**src/rtl/core_pkg.sv**
```systemverilog
// Shared types and constants for the five-stage core's memory stage.
package core_pkg;

  localparam int LANES      = 4;
  localparam int WORD_BYTES = 4;
  localparam int BEAT_W     = $clog2(LANES);

  typedef enum logic [1:0] {
    IDLE,
    BUSY,
    DONE
  } mem_state_t;

endpackage

```
**src/rtl/dmem_beat_ctrl.sv**
```systemverilog
// Sequences scalar/vector accesses as 32-bit beats on the data-memory bus
// and assembles read beats into a lane buffer.
module dmem_beat_ctrl
  import core_pkg::*;
(
  input  logic                   clk,
  input  logic                   reset,
  input  logic                   mem_read,
  input  logic                   mem_write,
  input  logic                   vector_op,
  input  logic [29:0]            addr_word,
  input  logic [32*LANES-1:0]    write_data,
  output logic                   dmem_req,
  output logic                   dmem_we,
  output logic [31:0]            dmem_addr,
  output logic [31:0]            dmem_wdata,
  input  logic                   dmem_ack,
  input  logic [31:0]            dmem_rdata,
  output logic                   mem_stall,
  output logic [LANES-1:0][31:0] read_buf
);

  mem_state_t              state, state_next;
  logic [BEAT_W-1:0]       beat;
  logic [BEAT_W-1:0]       last_beat;
  logic [LANES-1:0][31:0]  write_lanes;
  logic [31:0]             beat_addr;
  logic                    acc;
  logic                    busy;

  assign acc         = mem_read | mem_write;
  assign busy        = (state == BUSY);
  assign last_beat   = vector_op ? BEAT_W'(LANES - 1) : '0;
  assign write_lanes = write_data;
  // Beat addresses wrap naturally in 32 bits past 0xFFFFFFFC.
  assign beat_addr   = {addr_word, 2'b00} + (32'(beat) * 32'(WORD_BYTES));

  // NOTE: sequential state uses non-blocking assignments so every flop samples
  // pre-edge values regardless of process ordering.
  always_ff @(posedge clk or posedge reset) begin
    if (reset) state <= IDLE;
    else       state <= state_next;
  end

  // NOTE: next-state gets a default before the case so no path leaves it
  // unassigned, which would otherwise infer a latch.
  always_comb begin
    state_next = state;
    case (state)
      IDLE:    if (acc) state_next = BUSY;
      BUSY:    if (dmem_ack && (beat == last_beat)) state_next = DONE;
      DONE:    state_next = IDLE;
      default: state_next = IDLE;
    endcase
  end

  always_ff @(posedge clk or posedge reset) begin
    if (reset) begin
      beat <= '0;
    end else if (state == IDLE) begin
      beat <= '0;
    end else if (busy && dmem_ack && (beat != last_beat)) begin
      beat <= beat + 1'b1;
    end
  end

  // NOTE: the read buffer is a handful of flops, not a RAM macro, so it is
  // reset to give a defined value on wb_read_data after reset.
  always_ff @(posedge clk or posedge reset) begin
    if (reset) begin
      read_buf <= '0;
    end else if (busy && dmem_ack && mem_read) begin
      read_buf[beat] <= dmem_rdata;
    end
  end

  // Bus outputs decode the state register; the ex/mem register is frozen
  // while busy, so address and data stay stable across wait cycles.
  assign dmem_req   = busy;
  assign dmem_we    = busy & mem_write;
  assign dmem_addr  = busy ? beat_addr : '0;
  assign dmem_wdata = busy ? write_lanes[beat] : '0;
  assign mem_stall  = ((state == IDLE) & acc) | busy;

endmodule

```
**src/rtl/stage_memory.sv**
```systemverilog
// Memory stage: drives the beat controller and holds the mem/wb pipeline
// register, replicating scalar load data across all lanes.
module stage_memory
  import core_pkg::*;
(
  input  logic           clk,
  input  logic           reset,
  input  logic           wb_clear,
  input  logic [31:0]    mem_instr,
  input  logic           mem_reg_write,
  input  logic           mem_mem_write,
  input  logic           mem_mem_read,
  input  logic           mem_vector_op,
  input  logic [1:0]     mem_result_src,
  input  logic [127:0]   mem_alu_result,
  input  logic [127:0]   mem_write_data,
  input  logic [31:0]    mem_pc_plus_4,
  input  logic [127:0]   mem_imm_ext,
  input  logic [4:0]     mem_rd,
  output logic           dmem_req,
  output logic           dmem_we,
  output logic [31:0]    dmem_addr,
  output logic [31:0]    dmem_wdata,
  input  logic           dmem_ack,
  input  logic [31:0]    dmem_rdata,
  output logic           mem_stall,
  output logic [31:0]    wb_instr,
  output logic           wb_reg_write,
  output logic [1:0]     wb_result_src,
  output logic           wb_vector_op,
  output logic [127:0]   wb_alu_result,
  output logic [127:0]   wb_read_data,
  output logic [31:0]    wb_pc_plus_4,
  output logic [127:0]   wb_imm_ext,
  output logic [4:0]     wb_rd
);

  logic [LANES-1:0][31:0] read_buf;
  logic [127:0]           read_word;
  logic [127:0]           read_sel;

  dmem_beat_ctrl u_beat_ctrl (
    .clk        (clk),
    .reset      (reset),
    .mem_read   (mem_mem_read),
    .mem_write  (mem_mem_write),
    .vector_op  (mem_vector_op),
    .addr_word  (mem_alu_result[31:2]),
    .write_data (mem_write_data),
    .dmem_req   (dmem_req),
    .dmem_we    (dmem_we),
    .dmem_addr  (dmem_addr),
    .dmem_wdata (dmem_wdata),
    .dmem_ack   (dmem_ack),
    .dmem_rdata (dmem_rdata),
    .mem_stall  (mem_stall),
    .read_buf   (read_buf)
  );

  assign read_word = mem_vector_op ? read_buf : {LANES{read_buf[0]}};
  assign read_sel  = mem_mem_read ? read_word : '0;

  always_ff @(posedge clk or posedge reset) begin
    if (reset) begin
      wb_instr      <= '0;
      wb_reg_write  <= 1'b0;
      wb_result_src <= '0;
      wb_vector_op  <= 1'b0;
      wb_alu_result <= '0;
      wb_read_data  <= '0;
      wb_pc_plus_4  <= '0;
      wb_imm_ext    <= '0;
      wb_rd         <= '0;
    end else if (wb_clear) begin
      wb_instr      <= '0;
      wb_reg_write  <= 1'b0;
      wb_result_src <= '0;
      wb_vector_op  <= 1'b0;
      wb_alu_result <= '0;
      wb_read_data  <= '0;
      wb_pc_plus_4  <= '0;
      wb_imm_ext    <= '0;
      wb_rd         <= '0;
    end else if (mem_stall) begin
      // Bubble: only the fields that can cause architectural effects are killed.
      wb_instr      <= '0;
      wb_reg_write  <= 1'b0;
    end else begin
      wb_instr      <= mem_instr;
      wb_reg_write  <= mem_reg_write;
      wb_result_src <= mem_result_src;
      wb_vector_op  <= mem_vector_op;
      wb_alu_result <= mem_alu_result;
      wb_read_data  <= read_sel;
      wb_pc_plus_4  <= mem_pc_plus_4;
      wb_imm_ext    <= mem_imm_ext;
      wb_rd         <= mem_rd;
    end
  end

endmodule

```
**config.mk**
```make
export PLATFORM = ihp-sg13g2
export DESIGN_NAME = stage_memory
export DESIGN_NICKNAME = d
export VERILOG_FILES = /design/src/rtl/core_pkg.sv /design/src/rtl/dmem_beat_ctrl.sv /design/src/rtl/stage_memory.sv
export SDC_FILE = /design/constraint.sdc
export NUM_CORES = 1
export LEC_CHECK = 0
export ABC_AREA = 1
export BUFFER_PORTS_ARGS = -buffer_cell sg13g2_buf_2
export CAP_MARGIN = 20
export CORE_UTILIZATION = 45
export DETAILED_ROUTE_END_ITERATION = 10
export PLACE_DENSITY = 0.77
export SETUP_SLACK_MARGIN = 0.5
export SYNTH_ARGS = -nofsm -noshare
export SYNTH_HDL_FRONTEND = slang
export SYNTH_SLANG_ARGS = --single-unit
```
**constraint.sdc**
```tcl
create_clock -name clk -period 10.3 [get_ports clk]
set_input_delay 0.515 -clock clk [delete_from_list [all_inputs] [get_ports clk]]
set_output_delay 0.515 -clock clk [all_outputs]
set_load 0.01 [all_outputs]
```
==> results of run 1 <==
-- cells by family after synthesis --
family,Yosys count,share of synthesized area [%]
other cells,1,0.0158
compound gates,754,15.2
flops,589,63.0
simple gates,740,12.2
buf+inv,748,9.67
-- worst max-delay path, delay by kind of cell, from the launching register on --
| family | cells | cell delay, ps |
|---|---|---|
| AOI/OAI and AO/OA | 2 | 310 |
| and+or+nand+nor | 8 | 2090 |
| DFF | 1 | 250 |
| buffers and inverters | 1 | 120 |
-- cell usage in the layout (no fill, tap or decap), drive strengths merged --
master	Yosys	layout
a22oi	64	64
nand2b	2	2
nor2b	36	36
tielo	1	2
inv	577	577
nor2	45	45
nand3	4	4
buf	171	1440
dfrbpq	589	589
a21oi	38	38
nand2	614	614
nor3	34	34
o21ai	652	652
nand4	3	3
and2	2	2
-- registers in the layout (all words and copies together) (netlist names) --
register              flops
wb_alu_result           128
wb_vector_op              1
wb_pc_plus_4             32
wb_imm_ext              128
u_beat_ctrl.state         2
wb_result_src             2
wb_read_data            128
wb_rd                     5
u_beat_ctrl.beat          2
wb_instr                 32
u_beat_ctrl.read_buf    128
wb_reg_write              1
-- worst paths after layout --
path                                             to  depth (start not counted)  slack [ps]
min in group asynchronous          wb_alu_result[5]                          2         510
max in group asynchronous            wb_imm_ext[15]                          9        8000
setup / recovery                      dmem_addr[29]                         11        6680
hold / removal             u_beat_ctrl.read_buf[80]                          2         280
setup reg to reg                     wb_imm_ext[71]                         15        7560
hold reg to reg            u_beat_ctrl.read_buf[80]                          2         280
-- per-layer routing --
layer	global-route usage [%]	routed length (um)	vias to the layer above
Metal1	-	-	11800
Metal2	31.3	64300	11200
Metal3	24.7	69900	729
Metal4	0.472	5860	9
Metal5	0	23	-
-- final cells by class --
cell class              count  area [um2]  share of cell area [%]
repair buffers           1342       11600                    19.1
multi-input cells        1494       12500                    20.7
inverters                 577        3140                    5.19
flip-flops and latches    589       28900                    47.7
tie cells                   2        14.5                  0.0240
clock buffers              98        4420                    7.31
-- where the power goes --
group          switching [W]  internal, W  total (W)
Clock               0.000688      0.00137    0.00206
Combinational       0.000758     0.000458    0.00122
Sequential          0.000167      0.00372    0.00388
-- metrics by stage --
stage	total power, W	instance area, um2
global placement	0.00507	56100
CTS	0.00716	60600
global route	0.00739	60600
detailed placement	0.00509	56100
floorplan	0.00452	45800
finish	0.00716	60600
==> flow_summary.html, run 1 <==
<table>
<tr><th>Metric</th><th>Value</th></tr>
<tr><th colspan="2">Run status</th></tr>
<tr><td>Run status</td><td>finished with violations</td></tr>
<tr><td>Violations in the final reports</td><td>fanout limit</td></tr>
<tr><th colspan="2">Synth</th></tr>
<tr><td>Average size of a mapped cell</td><td>16.2 um2</td></tr>
<tr><td>Library cell occupying the most area in the post-synthesis netlist</td><td>dfrbpq_1</td></tr>
<tr><td>Leading cell types by count after synthesis</td><td>o21ai_1 (652), nand2_1 (610), dfrbpq_1 (589)</td></tr>
<tr><td>Top cell type's share of synthesized area</td><td>63.0%</td></tr>
<tr><td>Main flop type after synthesis</td><td>dfrbpq_1</td></tr>
<tr><td>Syn Std Cell Area</td><td>roughly 46000 um2</td></tr>
<tr><td>Area contributors post-synth</td><td>dfrbpq_1 (63%), o21ai_1 (13%), nand2_1 (9.7%)</td></tr>
<tr><td>Number of storage elements in the synthesis netlist</td><td>around 590</td></tr>
<tr><td>Unique cell type count in the Yosys netlist</td><td>21</td></tr>
<tr><td>Seq/Total Area, Yosys</td><td>a little over three fifths</td></tr>
<tr><td>Count of yosys warnings during synthesis</td><td>1</td></tr>
<tr><td>Cells after Synth</td><td>2832</td></tr>
<tr><td>Library cell with the highest instance count after synthesis</td><td>o21ai_1</td></tr>
<tr><th colspan="2">Critical path</th></tr>
<tr><td>Cell Chain, Critical Path</td><td>nand2_2, o21ai_1, nand4_1, nor3_2, nand4_1, nor3_2, nand4_1, nor3_2, nand2b_2, a21oi_1, buf_2</td></tr>
<tr><td>Critical-path top delay cell</td><td>nand4_1</td></tr>
<tr><td>Critical R2R Launch</td><td>u_beat_ctrl.state[0]</td></tr>
<tr><td>Data arrival at the endpoint of the critical path</td><td>between 3000 and 4000 ps</td></tr>
<tr><td>Startpoint types</td><td>register</td></tr>
<tr><td>CP max stage delay</td><td>450 ps</td></tr>
<tr><td>Max Fanout on Critical Path</td><td>7</td></tr>
<tr><td>Launching element of the worst setup path</td><td>u_beat_ctrl.beat[0]</td></tr>
<tr><td>Type of element capturing the critical path</td><td>output pin</td></tr>
<tr><td>Path type of the worst setup path</td><td>reg -&gt; out</td></tr>
<tr><td>Required time of the critical path</td><td>9790 ps</td></tr>
<tr><th colspan="2">Finish</th></tr>
<tr><td>Fin nets</td><td>approximately 4600</td></tr>
<tr><td>Final standard cell utilization of the core</td><td>59.8%</td></tr>
<tr><td># diodes</td><td>0</td></tr>
<tr><td>Non-filler instance count after layout</td><td>a little over 4000</td></tr>
<tr><td>Share of final-layout standard cells stronger than drive strength 1</td><td>27.4%</td></tr>
<tr><td>Count of fill cells added during filler insertion</td><td>5166</td></tr>
<tr><td>Area delta synth-&gt;final</td><td>32.1%</td></tr>
<tr><th colspan="2">Timing</th></tr>
<tr><td>Time the final worst path needs with I/O delays and setup</td><td>3620 ps</td></tr>
<tr><td>Smallest setup slack after layout</td><td>~6700 ps</td></tr>
<tr><td>Setup TNS after final layout</td><td>0 ps</td></tr>
<tr><td>Post-route clock period utilization</td><td>35.1%</td></tr>
<tr><td>Hold violation total from the final report</td><td>0</td></tr>
<tr><td>Max-fanout violation count</td><td>1</td></tr>
<tr><td>Max frequency</td><td>0.277 GHz</td></tr>
<tr><td>Final Hold Slack</td><td>284 ps</td></tr>
<tr><td>Transition at the pin with the smallest max-transition slack</td><td>480 ps</td></tr>
<tr><td>Setup-violating endpoint count in the final report</td><td>0</td></tr>
<tr><td>Clock skew</td><td>roughly 15 ps</td></tr>
<tr><td>Final slew viol count</td><td>0</td></tr>
<tr><td>RSZ-0062 raised after global routing</td><td>no</td></tr>
<tr><td>Headroom to the max-slew limit</td><td>80.9%</td></tr>
<tr><th colspan="2">Die</th></tr>
<tr><td>Vertical die dimension</td><td>354 um</td></tr>
<tr><td>Effective utilization at floorplan</td><td>between 40% and 50%</td></tr>
<tr><td>Number of placed I/O pins</td><td>1019</td></tr>
<tr><td>Number of tap instances</td><td>0</td></tr>
<tr><td>Width of the chip</td><td>354 um</td></tr>
<tr><td>Std cell rows</td><td>84</td></tr>
<tr><td>Die area</td><td>125000 um2</td></tr>
<tr><td>Core Box Area</td><td>101000 um2</td></tr>
<tr><th colspan="2">Detailed routing</th></tr>
<tr><td>First DRT Iteration DRCs</td><td>1479</td></tr>
<tr><td>Total Wirelength</td><td>~140000 um</td></tr>
<tr><td>Post-detailed-route count of antenna-violating nets</td><td>0</td></tr>
<tr><td>Detailed-routing iteration count for the pre-antenna-repair pass</td><td>5</td></tr>
<tr><td>Routed via count divided by cell count</td><td>5.78</td></tr>
<tr><td>Total vias in the final route</td><td>23700</td></tr>
<tr><td>Remaining routing DRC violations</td><td>0</td></tr>
<tr><td>Routed length per instance</td><td>34.2 um</td></tr>
<tr><th colspan="2">Power and ir drop</th></tr>
<tr><td>Lkg Pwr</td><td>around 3000 nW</td></tr>
<tr><td>Maximum vdd ir drop</td><td>just under 0.006 V</td></tr>
<tr><td>Power density of the placed cells</td><td>118 nW/um2</td></tr>
<tr><th colspan="2">Clock tree</th></tr>
<tr><td>Insertion delay of the later-clocked pin in the worst-skew pair</td><td>340 ps</td></tr>
<tr><td>TritonCTS clock tree</td><td>built</td></tr>
<tr><td>CTS Buf Count</td><td>91</td></tr>
<tr><td>Root Buffer</td><td>buf_16</td></tr>
<tr><td>Clock-pin slew of the registers on the worst-case setup and hold paths</td><td>20 ps</td></tr>
<tr><td>Postcts setup bufs</td><td>0</td></tr>
<tr><td>Clock tree buffer depth</td><td>3</td></tr>
<tr><td>Hold-fix buffers, CTS</td><td>0</td></tr>
<tr><td>H-tree depth reported by CTS</td><td>4</td></tr>
<tr><td>Cells resized by post-CTS repair</td><td>0</td></tr>
<tr><td>Number of clock sinks seen by CTS</td><td>just under 600</td></tr>
<tr><th colspan="2">Placed design</th></tr>
<tr><td>Number of buffers inserted by port buffering</td><td>1016</td></tr>
<tr><td>Detailed placement HPWL</td><td>116000 um</td></tr>
<tr><td>Routability congestion estimate from global placement</td><td>0.672</td></tr>
<tr><td>Cell total after placement</td><td>4004</td></tr>
<tr><td>Worst slack, placed</td><td>6620 ps</td></tr>
<tr><th colspan="2">Global route</th></tr>
<tr><td>Via count of the first global-routing pass</td><td>23500</td></tr>
<tr><td>Pin count of the biggest net entering global routing</td><td>17</td></tr>
<tr><td>Wire length of the first global-routing pass</td><td>between 150000 and 200000 um</td></tr>
<tr><td>GRT Overall Usage</td><td>14.0%</td></tr>
<tr><td>Grt ovf</td><td>0</td></tr>
<tr><td>Number of antenna violations at the first check in global routing</td><td>0</td></tr>
<tr><th colspan="2">Job</th></tr>
<tr><td>Max-capacitance violation count</td><td>0</td></tr>
<tr><th colspan="2">Min path</th></tr>
<tr><td>Min-delay src</td><td>u_beat_ctrl.read_buf[80]</td></tr>
<tr><td>Worst hold path class</td><td>reg -&gt; reg</td></tr>
</table>
No activity file was read; power rests on OpenSTA's default activity.
==> inputs of run 2 (changes only) <==
==> constraint.sdc (replaced) <==
create_clock -name clk -period 2.91 [get_ports clk]
set_input_delay 0.1455 -clock clk [delete_from_list [all_inputs] [get_ports clk]]
set_output_delay 0.1455 -clock clk [all_outputs]
set_load 0.01 [all_outputs]
==> run 2 against run 1 <==
The run still ends with fanout limit unresolved. Sequential cell count is the same. Worst hold slack got worse by 230 ps. Die area is the same. Global-route usage is 2.6 points higher. Sequential share of layout area shrank 4.0 points. Design area increased by 9.2%. Routed wire length up 23%. Via count increased by 19%. Critical path type unchanged. Largest power group unchanged.
==> flow_summary.html, run 2 (synthesis gave the netlist of run 1 again) <==
<table>
<tr><th>Metric</th><th>Value</th></tr>
<tr><th colspan="2">Clock tree</th></tr>
<tr><td>Insertion delay of the later-clocked pin in the worst-skew pair</td><td>360 ps (+20 ps)</td></tr>
<tr><td>CTS Buf Count</td><td>91 (unchanged)</td></tr>
<tr><td>TritonCTS clock tree</td><td>built</td></tr>
<tr><td>Clock tree buffer depth</td><td>3 (unchanged)</td></tr>
<tr><td>H-tree depth reported by CTS</td><td>4 (unchanged)</td></tr>
<tr><td>Clock-pin slew of the registers on the worst-case setup and hold paths</td><td>30 ps (about the same)</td></tr>
<tr><td>Number of clock sinks seen by CTS</td><td>589 (unchanged)</td></tr>
<tr><td>Root Buffer</td><td>buf_16</td></tr>
<tr><th colspan="2">Power and ir drop</th></tr>
<tr><td>Lkg Pwr</td><td>2840 nW (-4.8%)</td></tr>
<tr><td>Power density of the placed cells</td><td>395 nW/um2 (+230%)</td></tr>
<tr><td>Maximum vdd ir drop</td><td>0.00695 V (+20%)</td></tr>
<tr><th colspan="2">Die</th></tr>
<tr><td>Width of the chip</td><td>354 um (unchanged)</td></tr>
<tr><td>Core Box Area</td><td>101000 um2 (unchanged)</td></tr>
<tr><td>Die area</td><td>125000 um2 (unchanged)</td></tr>
<tr><td>Effective utilization at floorplan</td><td>45.3% (unchanged)</td></tr>
<tr><td>Std cell rows</td><td>84 (unchanged)</td></tr>
<tr><td>Vertical die dimension</td><td>354 um (unchanged)</td></tr>
<tr><td>Number of placed I/O pins</td><td>1019 (unchanged)</td></tr>
<tr><td>Number of tap instances</td><td>0 (unchanged)</td></tr>
<tr><th colspan="2">Timing</th></tr>
<tr><td>Max frequency</td><td>between 0.4 and 0.5 GHz</td></tr>
<tr><td>Setup TNS after final layout</td><td>0 ps (unchanged)</td></tr>
<tr><td>Clock skew</td><td>35.7 ps (+20.4 ps)</td></tr>
<tr><td>Time the final worst path needs with I/O delays and setup</td><td>2340 ps</td></tr>
<tr><td>Hold violation total from the final report</td><td>0 (unchanged)</td></tr>
<tr><td>Final Hold Slack</td><td>53.4 ps (-230 ps)</td></tr>
<tr><td>Setup-violating endpoint count in the final report</td><td>0 (unchanged)</td></tr>
<tr><td>RSZ-0062 raised after global routing</td><td>yes</td></tr>
<tr><td>Transition at the pin with the smallest max-transition slack</td><td>483 ps (+3.39 ps)</td></tr>
<tr><td>Max-fanout violation count</td><td>1 (unchanged)</td></tr>
<tr><td>Headroom to the max-slew limit</td><td>80.7% (-0.14 points)</td></tr>
<tr><td>Final slew viol count</td><td>0 (unchanged)</td></tr>
<tr><td>Post-route clock period utilization</td><td>80.3%</td></tr>
<tr><th colspan="2">Detailed routing</th></tr>
<tr><td>Routed length per instance</td><td>38.8 um (+14%)</td></tr>
<tr><td>Total vias in the final route</td><td>28300 (+19%)</td></tr>
<tr><td>Total Wirelength</td><td>173000 um (+23%)</td></tr>
<tr><td>Sum of routed wire segments on Metal2</td><td>73900 um (+15%)</td></tr>
<tr><td>Remaining routing DRC violations</td><td>0 (unchanged)</td></tr>
<tr><td>First DRT Iteration DRCs</td><td>3004 (+100%)</td></tr>
<tr><td>Detailed-routing iteration count for the pre-antenna-repair pass</td><td>6 (+1)</td></tr>
<tr><td>WL Metal3</td><td>77900 um (+11%)</td></tr>
<tr><td>Routed via count divided by cell count</td><td>6.36 (+9.9%)</td></tr>
<tr><td>Metal4 routed WL</td><td>19000 um (+220%)</td></tr>
<tr><td>Post-detailed-route count of antenna-violating nets</td><td>0 (unchanged)</td></tr>
<tr><th colspan="2">Finish</th></tr>
<tr><td>Fin nets</td><td>4944 (+7.7%)</td></tr>
<tr><td>Commonest cells after routing, fill and taps aside</td><td>buf_2 (1026), o21ai_1 (652), nand2_1 (609), dfrbpq_1 (587), inv_1 (574)</td></tr>
<tr><td>Share of final-layout standard cells stronger than drive strength 1</td><td>25.9% (-1.5 points)</td></tr>
<tr><td># diodes</td><td>0 (unchanged)</td></tr>
<tr><td>Multi-input combinational cell area</td><td>12600 um2 (+0.27%)</td></tr>
<tr><td>Count of fill cells added during filler insertion</td><td>4379 (-15%)</td></tr>
<tr><td>Area delta synth-&gt;final</td><td>44.4%</td></tr>
<tr><td>Storage cell area</td><td>28900 um2 (about the same)</td></tr>
<tr><td>Most common cell after layout, fill and taps aside</td><td>buf_2</td></tr>
<tr><th colspan="2">Placed design</th></tr>
<tr><td>Detailed placement HPWL</td><td>117000 um (+0.79%)</td></tr>
<tr><td>Routability congestion estimate from global placement</td><td>0.686 (+2.1%)</td></tr>
<tr><td>Number of buffers inserted by port buffering</td><td>1016 (unchanged)</td></tr>
<tr><th colspan="2">Global route</th></tr>
<tr><td>Wire length of the first global-routing pass</td><td>233000 um (+19%)</td></tr>
<tr><td>GRT Overall Usage</td><td>16.6% (+2.6 points)</td></tr>
<tr><td>Grt ovf</td><td>0 (unchanged)</td></tr>
<tr><td>Via count of the first global-routing pass</td><td>26800 (+14%)</td></tr>
<tr><td>Pin count of the biggest net entering global routing</td><td>17 (unchanged)</td></tr>
<tr><td>Number of antenna violations at the first check in global routing</td><td>3 (+3)</td></tr>
<tr><th colspan="2">Critical path</th></tr>
<tr><td>Setup slack of the most critical reg-to-reg path</td><td>710 ps (-6850 ps)</td></tr>
<tr><td>Required time of the critical path</td><td>2760 ps (-7030 ps)</td></tr>
<tr><td>Critical-path top delay cell</td><td>dfrbpq_2</td></tr>
<tr><td>Max Fanout on Critical Path</td><td>6 (-1)</td></tr>
<tr><td>Path type of the worst setup path</td><td>reg -&gt; out</td></tr>
<tr><td>Data arrival at the endpoint of the critical path</td><td>2190 ps (-910 ps)</td></tr>
<tr><td>Type of element capturing the critical path</td><td>output pin</td></tr>
<tr><td>Startpoint types</td><td>register</td></tr>
<tr><td>Cell Chain, Critical Path</td><td>nand2_2, o21ai_1, nand4_1, buf_4, nor3_2, nand4_1, buf_2, nor3_2, nand4_1, buf_2, nor3_2, buf_8, nand2_2, nand2_2, nor2b_2, buf_2</td></tr>
<tr><td>CP max stage delay</td><td>190 ps (-260 ps)</td></tr>
<tr><th colspan="2">Run status</th></tr>
<tr><td>Run status</td><td>finished with violations</td></tr>
<tr><td>Violations in the final reports</td><td>fanout limit</td></tr>
<tr><th colspan="2">Job</th></tr>
<tr><td>Max-capacitance violation count</td><td>0 (unchanged)</td></tr>
<tr><th colspan="2">Min path</th></tr>
<tr><td>Worst hold path class</td><td>in -&gt; reg</td></tr>
</table>
-- run 2: layer usage --
layer | share of wire, % | GRT usage, %
Metal2 | 43 | 37.8
Metal3 | 45 | 27.2
Metal4 | 11 | 2.59
Metal5 | 1.3 | 0.187
-- run 2: worst paths after layout --
path | start | end | cells after the start
setup / recovery | u_beat_ctrl.beat[0] | dmem_addr[31] | 16
hold / removal | mem_alu_result[6] | wb_alu_result[6] | 3
setup reg to reg | u_beat_ctrl.state[0] | wb_alu_result[108] | 11
hold reg to reg | u_beat_ctrl.read_buf[101] | u_beat_ctrl.read_buf[101] | 2
max in group asynchronous | reset | wb_alu_result[101] | 8
min in group asynchronous | reset | wb_read_data[93] | 3
-- run 2: power by group --
| group | total, W | switching (W) | internal (W) |
|---|---|---|---|
| combinational | 0.00486 | 0.00299 | 0.00187 |
| sequential | 0.0138 | 0.000671 | 0.0132 |
| clock | 0.00747 | 0.00260 | 0.00487 |
| total | 0.0262 | 0.00626 | 0.0199 |
-- run 2: layout make-up --
type / instances / share of cell area, %
sequential: 589 / 43.6
timing repair buffer: 1694 / 25.9
multi-input combinational: 1494 / 19.0
clock buffer: 98 / 6.69
inverter: 577 / 4.77
tie: 2 / 0.0219
-- run 2: worst max-delay path: cells and delay by family, from the launching register on --
kind	cells	cell delay, ps
flops	1	190
compound gates	1	140
simple gates	10	930
buf+inv	5	600
-- run 2: repair_timing --
| action | CTS | global route |
|---|---|---|
| setup buffers | 13 | 4 |
| hold endpoints to repair | 321 | 2 |
| endpoints found under the setup margin | 12 | 19 |
| hold buffers | 320 | 2 |
| pin swaps | 8 | 8 |
| resized for setup | 6 | 8 |
-- run 2: per-stage QoR --
step	area [um2]	power, W	instances	utilization (%)	setup slack (ps)
after floorplan	45800	0.0159	2833	-	1100
after global placement	56300	0.0179	4017	55.6	393
after detailed placement	56300	0.0181	4017	55.6	330
after CTS	66100	0.0256	4448	65.3	443
after global routing	66100	0.0268	4454	65.4	409
final	66100	0.0262	4454	65.4	574
